### config.mk
export PLATFORM = asap7
export DESIGN_NAME = mc_sync_fifo
export DESIGN_NICKNAME = d
export VERILOG_FILES = /design/src/rtl/mc_sync_fifo.sv
export SDC_FILE = /design/constraint.sdc
export NUM_CORES = 1
export LEC_CHECK = 0
export BUFFER_PORTS_ARGS = -buffer_cell BUFx2_ASAP7_75t_R
export CAP_MARGIN = 0
export CORE_MARGIN = 0.5
export CORE_UTILIZATION = 52
export CORNER = TC
export DETAILED_ROUTE_END_ITERATION = 6
export HOLD_SLACK_MARGIN = 2.0
export PLACE_DENSITY = 0.76
export SLEW_MARGIN = 20
export SYNTH_ARGS = -nofsm -noshare
export SYNTH_HDL_FRONTEND = slang
export SYNTH_SLANG_ARGS = --single-unit
### constraint.sdc
# times in ps, capacitances in fF
create_clock -name clk -period 340 [get_ports clk]
set_input_delay 0 -clock clk [delete_from_list [all_inputs] [get_ports clk]]
set_output_delay 0 -clock clk [all_outputs]
set_load 10 [all_outputs]
### src/rtl/mc_sync_fifo.sv
// Multi-channel single-clock FIFO: NUM_CH independent queues sharing one push and one pop port.
// Define MC_FIFO_FWFT_EN for first-word-fall-through reads; default is a registered 1-cycle read.
module mc_sync_fifo #(
    parameter int DATA_W   = 8,
    parameter int DEPTH    = 16,
    parameter int NUM_CH   = 4,
    parameter int AF_LEVEL = DEPTH - 2,
    parameter int AE_LEVEL = 1,
    localparam int CH_W    = (NUM_CH > 1) ? $clog2(NUM_CH) : 1,
    localparam int PTR_W   = $clog2(DEPTH) + 1,
    localparam int CNT_W   = $clog2(DEPTH + 1)
) (
    input  logic              clk,
    input  logic              rst,
    input  logic              push,
    input  logic [CH_W-1:0]   wr_ch,
    input  logic [DATA_W-1:0] data_in,
    input  logic              pop,
    input  logic [CH_W-1:0]   rd_ch,
    output logic [DATA_W-1:0] data_out,
    output logic              data_valid,
    output logic [NUM_CH-1:0] full,
    output logic [NUM_CH-1:0] empty,
    output logic [NUM_CH-1:0] almost_full,
    output logic [NUM_CH-1:0] almost_empty,
    output logic [CNT_W-1:0]  level,
    output logic [NUM_CH-1:0] overflow,
    output logic [NUM_CH-1:0] underflow,
    input  logic              err_clr
);

    localparam int IDX_W = PTR_W - 1;

    logic [PTR_W-1:0]  wr_ptr_q [NUM_CH];
    logic [PTR_W-1:0]  wr_ptr_d [NUM_CH];
    logic [PTR_W-1:0]  rd_ptr_q [NUM_CH];
    logic [PTR_W-1:0]  rd_ptr_d [NUM_CH];
    logic [PTR_W-1:0]  fill     [NUM_CH];
    logic [DATA_W-1:0] head_w   [NUM_CH];

    logic [NUM_CH-1:0] wr_sel, rd_sel, push_acc, pop_acc;
    logic [NUM_CH-1:0] full_w, empty_w;
    logic [NUM_CH-1:0] ovf_q, ovf_d, unf_q, unf_d;
    logic [DATA_W-1:0] head_sel;
    logic [CNT_W-1:0]  level_sel;

    genvar gi;
    generate
        for (gi = 0; gi < NUM_CH; gi++) begin : g_ch
            logic [DATA_W-1:0] mem_q [DEPTH];

            // Out-of-range channel indices never decode, so such requests are dropped silently.
            assign wr_sel[gi]   = push && (wr_ch == CH_W'(gi));
            assign rd_sel[gi]   = pop  && (rd_ch == CH_W'(gi));

            assign fill[gi]     = wr_ptr_q[gi] - rd_ptr_q[gi];
            assign empty_w[gi]  = (wr_ptr_q[gi] == rd_ptr_q[gi]);
            assign full_w[gi]   = (wr_ptr_q[gi][IDX_W-1:0] == rd_ptr_q[gi][IDX_W-1:0]) &&
                                  (wr_ptr_q[gi][IDX_W] != rd_ptr_q[gi][IDX_W]);
            assign almost_full[gi]  = (fill[gi] >= PTR_W'(AF_LEVEL));
            assign almost_empty[gi] = (fill[gi] <= PTR_W'(AE_LEVEL));

            // Acceptance uses pre-edge flags: no pop-makes-room, no write-to-read bypass.
            assign push_acc[gi] = wr_sel[gi] & ~full_w[gi];
            assign pop_acc[gi]  = rd_sel[gi] & ~empty_w[gi];

            assign wr_ptr_d[gi] = wr_ptr_q[gi] + PTR_W'(push_acc[gi]);
            assign rd_ptr_d[gi] = rd_ptr_q[gi] + PTR_W'(pop_acc[gi]);

            assign ovf_d[gi] = (wr_sel[gi] & full_w[gi])  | (ovf_q[gi] & ~err_clr);
            assign unf_d[gi] = (rd_sel[gi] & empty_w[gi]) | (unf_q[gi] & ~err_clr);

            always_ff @(posedge clk) begin
                if (push_acc[gi]) begin
                    mem_q[wr_ptr_q[gi][IDX_W-1:0]] <= data_in;
                end
            end

            assign head_w[gi] = mem_q[rd_ptr_q[gi][IDX_W-1:0]];
        end
    endgenerate

    always_ff @(posedge clk or negedge rst) begin
        if (!rst) begin
            for (int i = 0; i < NUM_CH; i++) begin
                wr_ptr_q[i] <= '0;
                rd_ptr_q[i] <= '0;
            end
            ovf_q <= '0;
            unf_q <= '0;
        end else begin
            for (int i = 0; i < NUM_CH; i++) begin
                wr_ptr_q[i] <= wr_ptr_d[i];
                rd_ptr_q[i] <= rd_ptr_d[i];
            end
            ovf_q <= ovf_d;
            unf_q <= unf_d;
        end
    end

    always_comb begin
        head_sel  = '0;
        level_sel = '0;
        for (int i = 0; i < NUM_CH; i++) begin
            if (rd_ch == CH_W'(i)) begin
                head_sel  = head_w[i];
                level_sel = CNT_W'(fill[i]);
            end
        end
    end

`ifdef MC_FIFO_FWFT_EN
    logic rd_avail;

    always_comb begin
        rd_avail = 1'b0;
        for (int i = 0; i < NUM_CH; i++) begin
            if (rd_ch == CH_W'(i)) begin
                rd_avail = ~empty_w[i];
            end
        end
    end

    assign data_out   = head_sel;
    assign data_valid = rd_avail;
`else
    logic [DATA_W-1:0] data_out_q, data_out_d;
    logic              data_valid_q, data_valid_d;

    // Only the rd_ch channel can accept a pop, so head_sel is the word being popped.
    always_comb begin
        data_valid_d = |pop_acc;
        data_out_d   = data_valid_d ? head_sel : data_out_q;
    end

    always_ff @(posedge clk or negedge rst) begin
        if (!rst) begin
            data_out_q   <= '0;
            data_valid_q <= 1'b0;
        end else begin
            data_out_q   <= data_out_d;
            data_valid_q <= data_valid_d;
        end
    end

    assign data_out   = data_out_q;
    assign data_valid = data_valid_q;
`endif

    assign full      = full_w;
    assign empty     = empty_w;
    assign level     = level_sel;
    assign overflow  = ovf_q;
    assign underflow = unf_q;

endmodule

==> results of run 1 <==
-- registers in the layout (all words and copies together) (netlist names) --
signal and cells:
overflow 4, g_ch.mem_q 512, wr_ptr_q 20, data_valid 1
underflow 4, data_out 8, rd_ptr_q 20
-- worst paths after layout --
path | start | end | cells after the start | slack, ps
hold / removal | data_in[0] | g_ch[3].mem_q[9][0]$_DFFE_PP_ | 6 | 4
setup / recovery | rd_ptr_q[5]$_DFF_PN0_ | level[4] | 9 | -86
min in group asynchronous | rst | rd_ptr_q[12]$_DFF_PN0_ | 8 | 20
setup reg to reg | wr_ptr_q[15]$_DFF_PN0_ | g_ch[0].mem_q[3][2]$_DFFE_PP_ | 9 | -19
max in group asynchronous | rst | wr_ptr_q[0]$_DFF_PN0_ | 8 | 272
hold reg to reg | g_ch[1].mem_q[5][0]$_DFFE_PP_ | g_ch[1].mem_q[5][0]$_DFFE_PP_ | 2 | 64
-- what timing repair did --
item / CTS / global route
hold buffers: 72 / 0
endpoints found under the setup margin: 135 / 375
gates cloned: 2 / 47
setup buffers: 45 / 60
gates resized for setup: 109 / 189
hold endpoints to repair: 385 / 0
pin swaps: 48 / 93
-- routing by layer --
metal  share of wire [%]  track usage [%]
M5                   1.7             1.68
M6                 0.060                0
M7                 0.090            0.235
M2                    34             31.5
M3                    49             26.6
M4                    14             2.88
-- where the power goes --
part	internal, mW	switching [mW]
sequential	3.51	0.656
clock	0.720	0.738
combinational	3.21	2.84
total	7.44	4.24
-- worst max-delay path: stages (launching register included) --
cell and delay [ps]:
DFFASRHQNx1 73, INVx4 15, NAND2x2 10, FAx1 31, MAJx2 32, MAJx2 24, XNOR2x2 39, AO22x2 28
AO221x2 39, BUFx6f 25
-- cell usage in the layout (no fill, tap or decap), drive strengths merged --
cell type / n
AND2: 63
AND3: 87
AND4: 17
AND5: 4
AO21: 130
AO22: 4
AO221: 1
AO32: 4
AO33: 8
AOI21: 42
BUF: 484
CKINVDC: 4
DFFASRHQN: 57
DFFHQN: 512
FA: 9
INV: 294
MAJ: 6
NAND2: 689
NAND3: 1
NOR2: 41
OA21: 455
OA211: 210
OA22: 8
OA222: 16
OA33: 30
OAI21: 6
OR2: 37
OR3: 56
OR4: 21
OR5: 4
TIEHI: 57
XNOR2: 45
XOR2: 24
-- cell families after synthesis --
family	after synthesis	synth area share, %
XOR/XNOR	69	2.76
adder cells (fa/ha/maj)	15	0.640
AND/OR/NAND/NOR	1007	22.1
flip-flops	569	41.7
buffers and inverters	546	8.81
AO/OA/AOI/OAI	914	24.0
other	1	0.0107
-- layout make-up --
class | instances | share of cell area (%)
Tie cell | 57 | 0.530
Multi-Input combinational cell | 2018 | 45.4
Tap cell | 258 | 1.60
Timing Repair Buffer | 445 | 10.5
Clock inverter | 18 | 0.558
Inverter | 280 | 2.68
Clock buffer | 39 | 2.35
Sequential cell | 569 | 36.4
-- cell usage after synthesis (5+ instances only) --
master and instances:
DFFHQNx1 512, XNOR2x1 5, MAJx2 6, AND3x1 87
OA22x2 8, NOR2x1 41, BUFx3 50, NAND2x1 661
OAI21x1 6, XNOR2x2 40, OR4x1 19, OA222x2 16
DFFASRHQNx1 57, OA33x2 30, AO21x1 130, AOI21x1 42
NAND2x2 21, OR2x2 34, AND2x2 59, AND4x1 12
XOR2x1 11, OR3x1 56, BUFx6f 28, BUFx4f 12
BUFx12f 6, INVx1 277, AO33x2 8, BUFx2 170
XOR2x2 13, FAx1 9, OA21x2 455, OA211x2 210
==> impl_metrics.py, run 1 <==
metrics = {
    "critical_path": {
        "cp-start-kind": "flop",
        "cp.required_ps": 340,
        "crit_fanout": 3,
        "cp.arrival_ps": 426,
        "crit_type": "reg2out",
        "endpoint_kind": "output port",
    },
    "clock_network": {
        "cts_tree": "built",
        "clockBufferDepth": 3,
        "path_clk_slew_ps": 21,
        "cts.sinks": 569,
        "clock_latency_ps": 108,
        "cts.htree.levels": 1,
        "root_buffer": "BUFx8",
        "cts_buffers": 31,
    },
    "power": {
        "p_total_mw": 11.7,
        "p_leak_nw": 452,
        "ir_drop_mv": 9.08,
        "p_per_area_nw_per_um2": 24900,
    },
    "route": {
        "vias": 29800,
        "wl_mm": 9.98,
        "vias_per_cell": 8.10,
        "drt_first_pass_iters": 5,
        "drc_errors": 0,
        "m3_length_mm": 4.92,
        "m4WireLength_mm": 1.44,
        "m2_length_mm": 3.43,
        "ant_nets": 0,
        "drtIter0Drc": 753,
        "post_drt_wl_per_cell_um": 2.71,
    },
    "sta": {
        "finalSetupTns_ps": -2434,
        "clock_skew_ps": 13.6,
        "hold_viol": 0,
        "relSlewSlack_pct": 44.5,
        "fmax_mhz": 2350,
        "holdWs_ps": 3.62,
        "drv_slew": 0,
        "setup_slack_ps": -85.7,
        "finalSetupViolCount": 275,
        "rsz0062_at_grt": "true",
        "period_share_pct": 125,
        "tightest_slew_ps": 178,
        "layout_min_cycle_time_ps": 426,
    },
    "grt": {
        "overflow": 0,
        "grt_max_degree": 65,
        "grt_pass1_vias": 25700,
        "track_usage_pct": 12.9,
        "grt_pass1_wl_mm": 14.1,
    },
    "final_layout": {
        "syn_to_final_growth_pct": 14.6,
        "multi_input_area_um2": 214,
        "diodes": 0,
        "final_util_pct": 60.3,
        "fin_cells": 3684,
        "fillers": 3621,
        "fin_nets": 3428,
        "drive_above_1_share_pct": 45.9,
        "fin_area_um2": 470,
        "register_area_um2": 171,
    },
    "place": {
        "pre_cts_slack_ps": -11.5,
        "dp.cells": 3408,
        "placed_cell_area_um2": 424,
        "dpl.hpwl_mm": 6.39,
        "portBuffers": 54,
        "gp_congestion": 0.605,
    },
    "hold_path": {
        "hold_path_class": "in2reg",
    },
    "die": {
        "start_util_pct": 52.6,
        "core_area_um2": 779,
        "boundaryPins": 55,
        "fp.dieArea_um2": 846,
        "rows": 103,
        "die_y_um": 29.1,
        "die_w_um": 29.1,
    },
    "synthesis": {
        "ys_seq_elements": 569,
        "async_reset_ff_share_pct": 10.0,
        "ys_warn_count": 1,
        "synth_top_area_cell": "DFFHQNx1",
        "synth_cell_types": 46,
        "synth_area_leaders": "DFFHQNx1 (36%), NAND2x1 (14%), OA21x2 (11%), OA211x2 (6.0%), DFFASRHQNx1 (5.3%)",
        "avgSynthCellArea_um2": 0.131,
        "synthFlopType": "DFFHQNx1",
        "seq_area_frac_synth_pct": 41.7,
        "yosysTopAreaCellShare_pct": 36.4,
        "synth_area_um2": 410,
        "syn_inst": 3121,
    },
    "run_status": {
        "violations": "negative setup slack",
        "status": "finished with violations",
    },
    "job": {
        "maxCapViolCount": 0,
    },
}
Power figures use the tool's default switching activity.
==> run 2: changes to the inputs <==
Settings changed: REMOVE_ABC_BUFFERS from default to 1.
==> run 2 against run 1 <==
The run still ends with negative setup slack unresolved. Die area unchanged. Clock skew increased by 0.72 ps. Via count decreased by 2.4%. Setup slack got worse by 4.8 ps. Power decreased by 2.1%. First-iteration DRC count increased by 8.6%. Largest power group unchanged. Highest routed layer is now M6.
==> impl_metrics.py, run 2 (synthesis results as in run 1) <==
metrics = {
    "run_status": {
        "status": "finished with violations",
        "violations": "negative setup slack",
    },
    "hold_path": {
        "hold_start": "rd_ch[1]",
        "hold_path_class": "in2reg",
        "hold_depth": 5,
        "min_to": "rd_ptr_q[1]$_DFF_PN0_",
    },
    "clock_network": {
        "cts.sinks": 569,
        "clockBufferDepth": 3,
        "clock_latency_ps": 108,
        "root_buffer": "BUFx8",
        "path_clk_slew_ps": 19,
        "cts.htree.levels": 1,
        "cts_tree": "built",
        "cts_buffers": 30,
    },
    "sta": {
        "period_share_pct": 127,
        "rsz0062_at_grt": "true",
        "clock_skew_ps": 14.3,
        "fmax_mhz": 2320,
        "tightest_slew_ps": 176,
        "layout_min_cycle_time_ps": 430,
        "finalSetupViolCount": 306,
        "drv_slew": 0,
        "relSlewSlack_pct": 44.9,
        "hold_viol": 0,
        "setup_slack_ps": -90.5,
    },
    "final_layout": {
        "fin_cells": 3652,
        "fillers": 3556,
        "final_util_pct": 59.5,
        "final_common_cell": "NAND2x1",
        "largest_register_ffs": 512,
        "register_area_um2": 171,
        "multi_input_area_um2": 211,
        "drive_above_1_share_pct": 44.4,
        "syn_to_final_growth_pct": 13.1,
        "layout_common_cells": "NAND2x1 (582), DFFHQNx1 (512), OA21x2 (455), INVx1 (267), OA211x2 (210)",
        "diodes": 0,
        "fin_nets": 3396,
    },
    "critical_path": {
        "critical-path-top-delay-family": "adder cells",
        "crit_fanout": 3,
        "cp.required_ps": 340,
        "critPathSlowestCell": "DFFASRHQNx1",
        "cp.arrival_ps": 430,
        "worstPathCellList": "INVx1, AND2x2, FAx1, MAJx2, MAJx2, XNOR2x2, AO22x1, AO221x1, BUFx6f",
        "cp-start-kind": "flop",
        "crit_type": "reg2out",
        "critical-path-max-stage-delay_ps": 62,
        "endpoint_kind": "output port",
        "cp_num_buf_inv": 2,
        "timing.rr.start": "rd_ptr_q[11]$_DFF_PN0_",
        "r2r-end": "data_out[5]$_DFFE_PN0P_",
        "r2r_slack_ps": -43,
        "r2r.worst_path.cells": 7,
        "path_common_cell": "MAJx2",
    },
    "die": {
        "core_area_um2": 779,
        "die_y_um": 29.1,
        "die_w_um": 29.1,
        "rows": 103,
        "start_util_pct": 52.6,
        "fp.dieArea_um2": 846,
        "boundaryPins": 55,
    },
    "route": {
        "ant_nets": 0,
        "post_drt_wl_per_cell_um": 2.64,
        "vias_per_cell": 7.97,
        "drc_errors": 0,
        "vias": 29100,
        "drt_first_pass_iters": 6,
        "wl_mm": 9.66,
        "drtIter0Drc": 818,
    },
    "place": {
        "gp_congestion": 0.607,
        "dpl.hpwl_mm": 6.14,
        "dp.cells": 3385,
        "portBuffers": 54,
    },
    "grt": {
        "grt_pass1_vias": 25300,
        "overflow": 0,
        "grt_pass1_wl_mm": 13.8,
        "grt_max_degree": 87,
        "track_usage_pct": 12.6,
    },
    "job": {
        "maxCapViolCount": 0,
    },
    "power": {
        "ir_drop_mv": 9.95,
        "p_per_area_nw_per_um2": 24700,
        "p_leak_nw": 444,
    },
}
[run 2: changes by cell type in the layout (fill, tap and decap cells not counted), sizes merged]
cell     previous run  this run
AND4               17        16
BUF               484       455
CKINVDC             4         3
OR2                37        34
NAND2             689       692
AND2               63        62
[run 2: repair_timing]
action / in CTS / in global routing
endpoints found under the hold margin: 438 / 1
resized for setup: 118 / 190
pin swaps: 40 / 89
setup buffers: 38 / 73
endpoints found under the setup margin: 132 / 401
hold buffers: 69 / 1
cloned: 6 / 35
[run 2: layout make-up]
cell class | instances | share of cell area [%]
Sequential cell | 569 | 36.8
Clock inverter | 17 | 0.506
Multi-Input combinational cell | 2016 | 45.5
Inverter | 280 | 2.70
Tie cell | 57 | 0.537
Clock buffer | 39 | 2.40
Tap cell | 258 | 1.62
Timing Repair Buffer | 416 | 9.89
[run 2: per-layer routing]
metal / global-route usage [%] / up-vias / wire [um]
M1: - / 10800 / -
M2: 29.7 / 16000 / 3240
M3: 26.7 / 2125 / 4820
M4: 2.82 / 202 / 1330
M5: 2.22 / 4 / 266
M6: 0 / 0 / 5
M7: 0 / - / 0
[run 2: worst max-delay path by stage]
stage	endpoint	from	cells after the start
finish	level[4]	rd_ptr_q[10]$_DFF_PN0_	9
global route	almost_empty[1]	rd_ptr_q[10]$_DFF_PN0_	10
CTS	level[4]	rd_ptr_q[10]$_DFF_PN0_	9
detailed placement	almost_full[1]	wr_ptr_q[10]$_DFF_PN0_	8
global placement	almost_full[1]	wr_ptr_q[10]$_DFF_PN0_	8
floorplan	wr_ptr_q[19]$_DFF_PN0_	rd_ptr_q[16]$_DFF_PN0_	5
[run 2: worst register-to-register path, stage delays in order, from the launching register on]
cell	delay (ps)
DFFASRHQNx1	67
BUFx3	28
BUFx16f	25
NAND2x1	109
OA222x2	53
OA211x2	32
OR4x1	24
OA22x2	24
[run 2: power by group]
part           leakage, nW  internal (mW)  switching, mW
registers              123           3.51          0.641
clock network         19.6          0.724          0.733
logic                  302           3.08           2.76
[run 2: through the flow]
step / setup WS [ps] / total power, mW / setup TNS (ps) / instance area, um2 / hold WS (ps)
5_1_grt: -105 / 11.7 / -4857 / 464 / 7.10
2_1_floorplan: -495 / 8.29 / -201791 / 389 / -21.2
3_3_place_gp: -20.2 / 9.30 / -360 / 418 / 23.2
6_report: -90.5 / 11.4 / -3231 / 464 / 8.94
4_1_cts: -94.9 / 11.1 / -1699 / 444 / 5.44
3_5_place_dp: -28.1 / 9.36 / -495 / 418 / 27.2
==> run 3: changes to the inputs <==
Settings changed: CORE_UTILIZATION 52 to 45, PLACE_DENSITY 0.76 to 0.68.
==> run 3 against run 2 <==
Final area decreased by 0.11%. Core utilization decreased by 8.2 points. Highest routed layer is now M5. Worst hold slack got worse by 4.1 ps. Clock power increased by 3%. Non-clock buffer count decreased by 29. The run still ends with negative setup slack unresolved. Routed wire length increased by 2.0%. Maximum frequency increased by 3.7%. First-iteration DRC count decreased by 12%. Clock skew decreased by 3.1 ps.
==> impl_metrics.py, run 3 (synthesis results as in run 1) <==
metrics = {
    "hold_path": {
        "hold_path_class": "in2reg",
        "min_to": "g_ch[2].mem_q[11][3]$_DFFE_PP_",
        "hold_start": "data_in[3]",
        "hold_depth": 5,
    },
    "critical_path": {
        "path_common_cell": "MAJx2",
        "endpoint_kind": "output port",
        "crit_type": "reg2out",
        "timing.rr.start": "rd_ptr_q[16]$_DFF_PN0_",
        "r2r_slack_ps": -32,
        "cp.required_ps": 340,
        "critical-path-top-delay-family": "adder cells",
        "worstPathCellList": "INVx1, AND2x2, FAx1, MAJx2, MAJx2, XNOR2x2, AO22x1, AO221x1, BUFx6f",
        "cp_num_buf_inv": 2,
        "crit_fanout": 3,
        "r2r-end": "g_ch[0].mem_q[15][5]$_DFFE_PP_",
        "cp-start-kind": "flop",
        "critPathSlowestCell": "DFFASRHQNx1",
        "critical-path-max-stage-delay_ps": 60,
        "cp.arrival_ps": 415,
        "critical_path_depth": 9,
        "r2r.worst_path.cells": 9,
    },
    "die": {
        "start_util_pct": 45.4,
        "die_w_um": 31.2,
        "fp.dieArea_um2": 973,
        "die_y_um": 31.2,
        "core_area_um2": 903,
        "rows": 111,
        "boundaryPins": 55,
    },
    "grt": {
        "track_usage_pct": 11.3,
        "grt_pass1_vias": 25000,
        "grt_max_degree": 65,
        "grt_pass1_wl_mm": 13.9,
        "overflow": 0,
    },
    "power": {
        "switching_share_pct": 36.0,
        "p_int_mw": 7.35,
        "clock_power_share_pct": 13.0,
        "ir_drop_mv": 9.59,
        "p_per_area_nw_per_um2": 24800,
        "p_leak_nw": 442,
        "seqPwrFrac_pct": 36.1,
        "p_total_mw": 11.5,
        "p_sw_mw": 4.13,
        "combPwrFrac_pct": 50.8,
    },
    "clock_network": {
        "path_clk_slew_ps": 18,
        "cts_buffers": 34,
        "root_buffer": "BUFx8",
        "cts.sinks": 569,
        "clockBufferDepth": 3,
        "cts_tree": "built",
        "clock_latency_ps": 97,
        "cts.htree.levels": 2,
    },
    "final_layout": {
        "multi_input_area_um2": 213,
        "syn_to_final_growth_pct": 13.0,
        "layout_common_cells": "NAND2x1 (575), DFFHQNx1 (512), OA21x2 (455), INVx1 (267), OA211x2 (210)",
        "register_area_um2": 171,
        "diodes": 0,
        "final_common_cell": "NAND2x1",
        "fillers": 4147,
        "fin_nets": 3383,
        "fin_area_um2": 463,
        "drive_above_1_share_pct": 44.2,
        "largest_register_ffs": 512,
    },
    "run_status": {
        "status": "finished with violations",
        "violations": "negative setup slack",
    },
    "sta": {
        "relSlewSlack_pct": 39.4,
        "clock_skew_ps": 11.2,
        "hold_viol": 0,
        "setup_slack_ps": -75.3,
        "rsz0062_at_grt": "true",
        "tightest_slew_ps": 194,
        "period_share_pct": 122,
        "layout_min_cycle_time_ps": 415,
        "drv_slew": 0,
        "finalSetupViolCount": 280,
        "holdWs_ps": 4.83,
        "fmax_mhz": 2410,
    },
    "route": {
        "vias": 29000,
        "drt_first_pass_iters": 4,
        "drtIter0Drc": 720,
        "vias_per_cell": 7.92,
        "post_drt_wl_per_cell_um": 2.69,
        "wl_mm": 9.85,
        "ant_nets": 0,
        "drc_errors": 0,
    },
    "job": {
        "maxCapViolCount": 0,
    },
    "place": {
        "gp_congestion": 0.600,
        "placed_cell_area_um2": 419,
        "portBuffers": 54,
        "dpl.hpwl_mm": 6.21,
        "pre_cts_slack_ps": -28.2,
    },
}
[run 3: cell count changes in the layout (fill, tap and decap cells not counted), sizes merged]
cell,before,now
NAND2,692,691
CKINVDC,3,2
INV,294,291
OR2,34,46
AND2,62,63
BUF,455,434
[run 3: worst max-delay path by stage]
stage,startpoint,to,slack [ps]
after global routing,rd_ptr_q[0]$_DFF_PN0_,level[3],-93
after CTS,rd_ptr_q[0]$_DFF_PN0_,level[3],-83
after global placement,rd_ptr_q[10]$_DFF_PN0_,almost_full[1],-32
final,rd_ptr_q[10]$_DFF_PN0_,level[4],-75
after detailed placement,rd_ptr_q[10]$_DFF_PN0_,almost_full[1],-28
after floorplan,rd_ptr_q[16]$_DFF_PN0_,wr_ptr_q[19]$_DFF_PN0_,-495
[run 3: power groups by stage]
stage | Clock (mW) | Combinational, mW | Sequential [mW]
2_1_floorplan | 0 | 3.84 | 4.45
4_1_cts | 1.50 | 5.50 | 4.12
3_5_place_dp | 0 | 5.21 | 4.19
3_3_place_gp | 0 | 5.18 | 4.18
5_1_grt | 1.56 | 6.02 | 4.20
6_report | 1.50 | 5.84 | 4.15
[run 3: timing repair]
item,CTS,global route
setup buffers,39,59
cloned,6,39
setup endpoints to repair,167,303
pin swaps,46,81
endpoints found under the hold margin,409,0
hold buffers,51,0
[run 3: per-stage QoR]
step / util, % / TNS (ps) / cells
after floorplan: - / -201791 / 2911
after global placement: 46.4 / -103 / 3409
after detailed placement: 46.4 / -306 / 3409
after CTS: 49.2 / -865 / 3564
after global routing: 51.3 / -4630 / 3659
final: 51.3 / -3475 / 3659
[run 3: metal layers]
metal | track usage, % | routed length (um)
M2 | 27.9 | 3620
M3 | 23.1 | 4850
M4 | 2.31 | 1190
M5 | 1.60 | 187
M6 | 0 | 0
M7 | 0 | 0
[run 3: worst reg2reg max path: cells and delay by family, from the launching register on]
family                 cells  stage delay, ps
AND/OR/NAND/NOR            4             159
buffers and inverters      3              77
flip-flops                 1              72
XOR/XNOR                   1              24
AO/OA/AOI/OAI              1              22
[run 3: cell type report]
cell class	instances	area share, %
timing repair buffer	387	9.23
tie	57	0.538
clock buffer	47	2.62
tap	278	1.75
sequential	569	36.9
clock inverter	13	0.356
multi-input combinational	2028	45.9
inverter	280	2.69
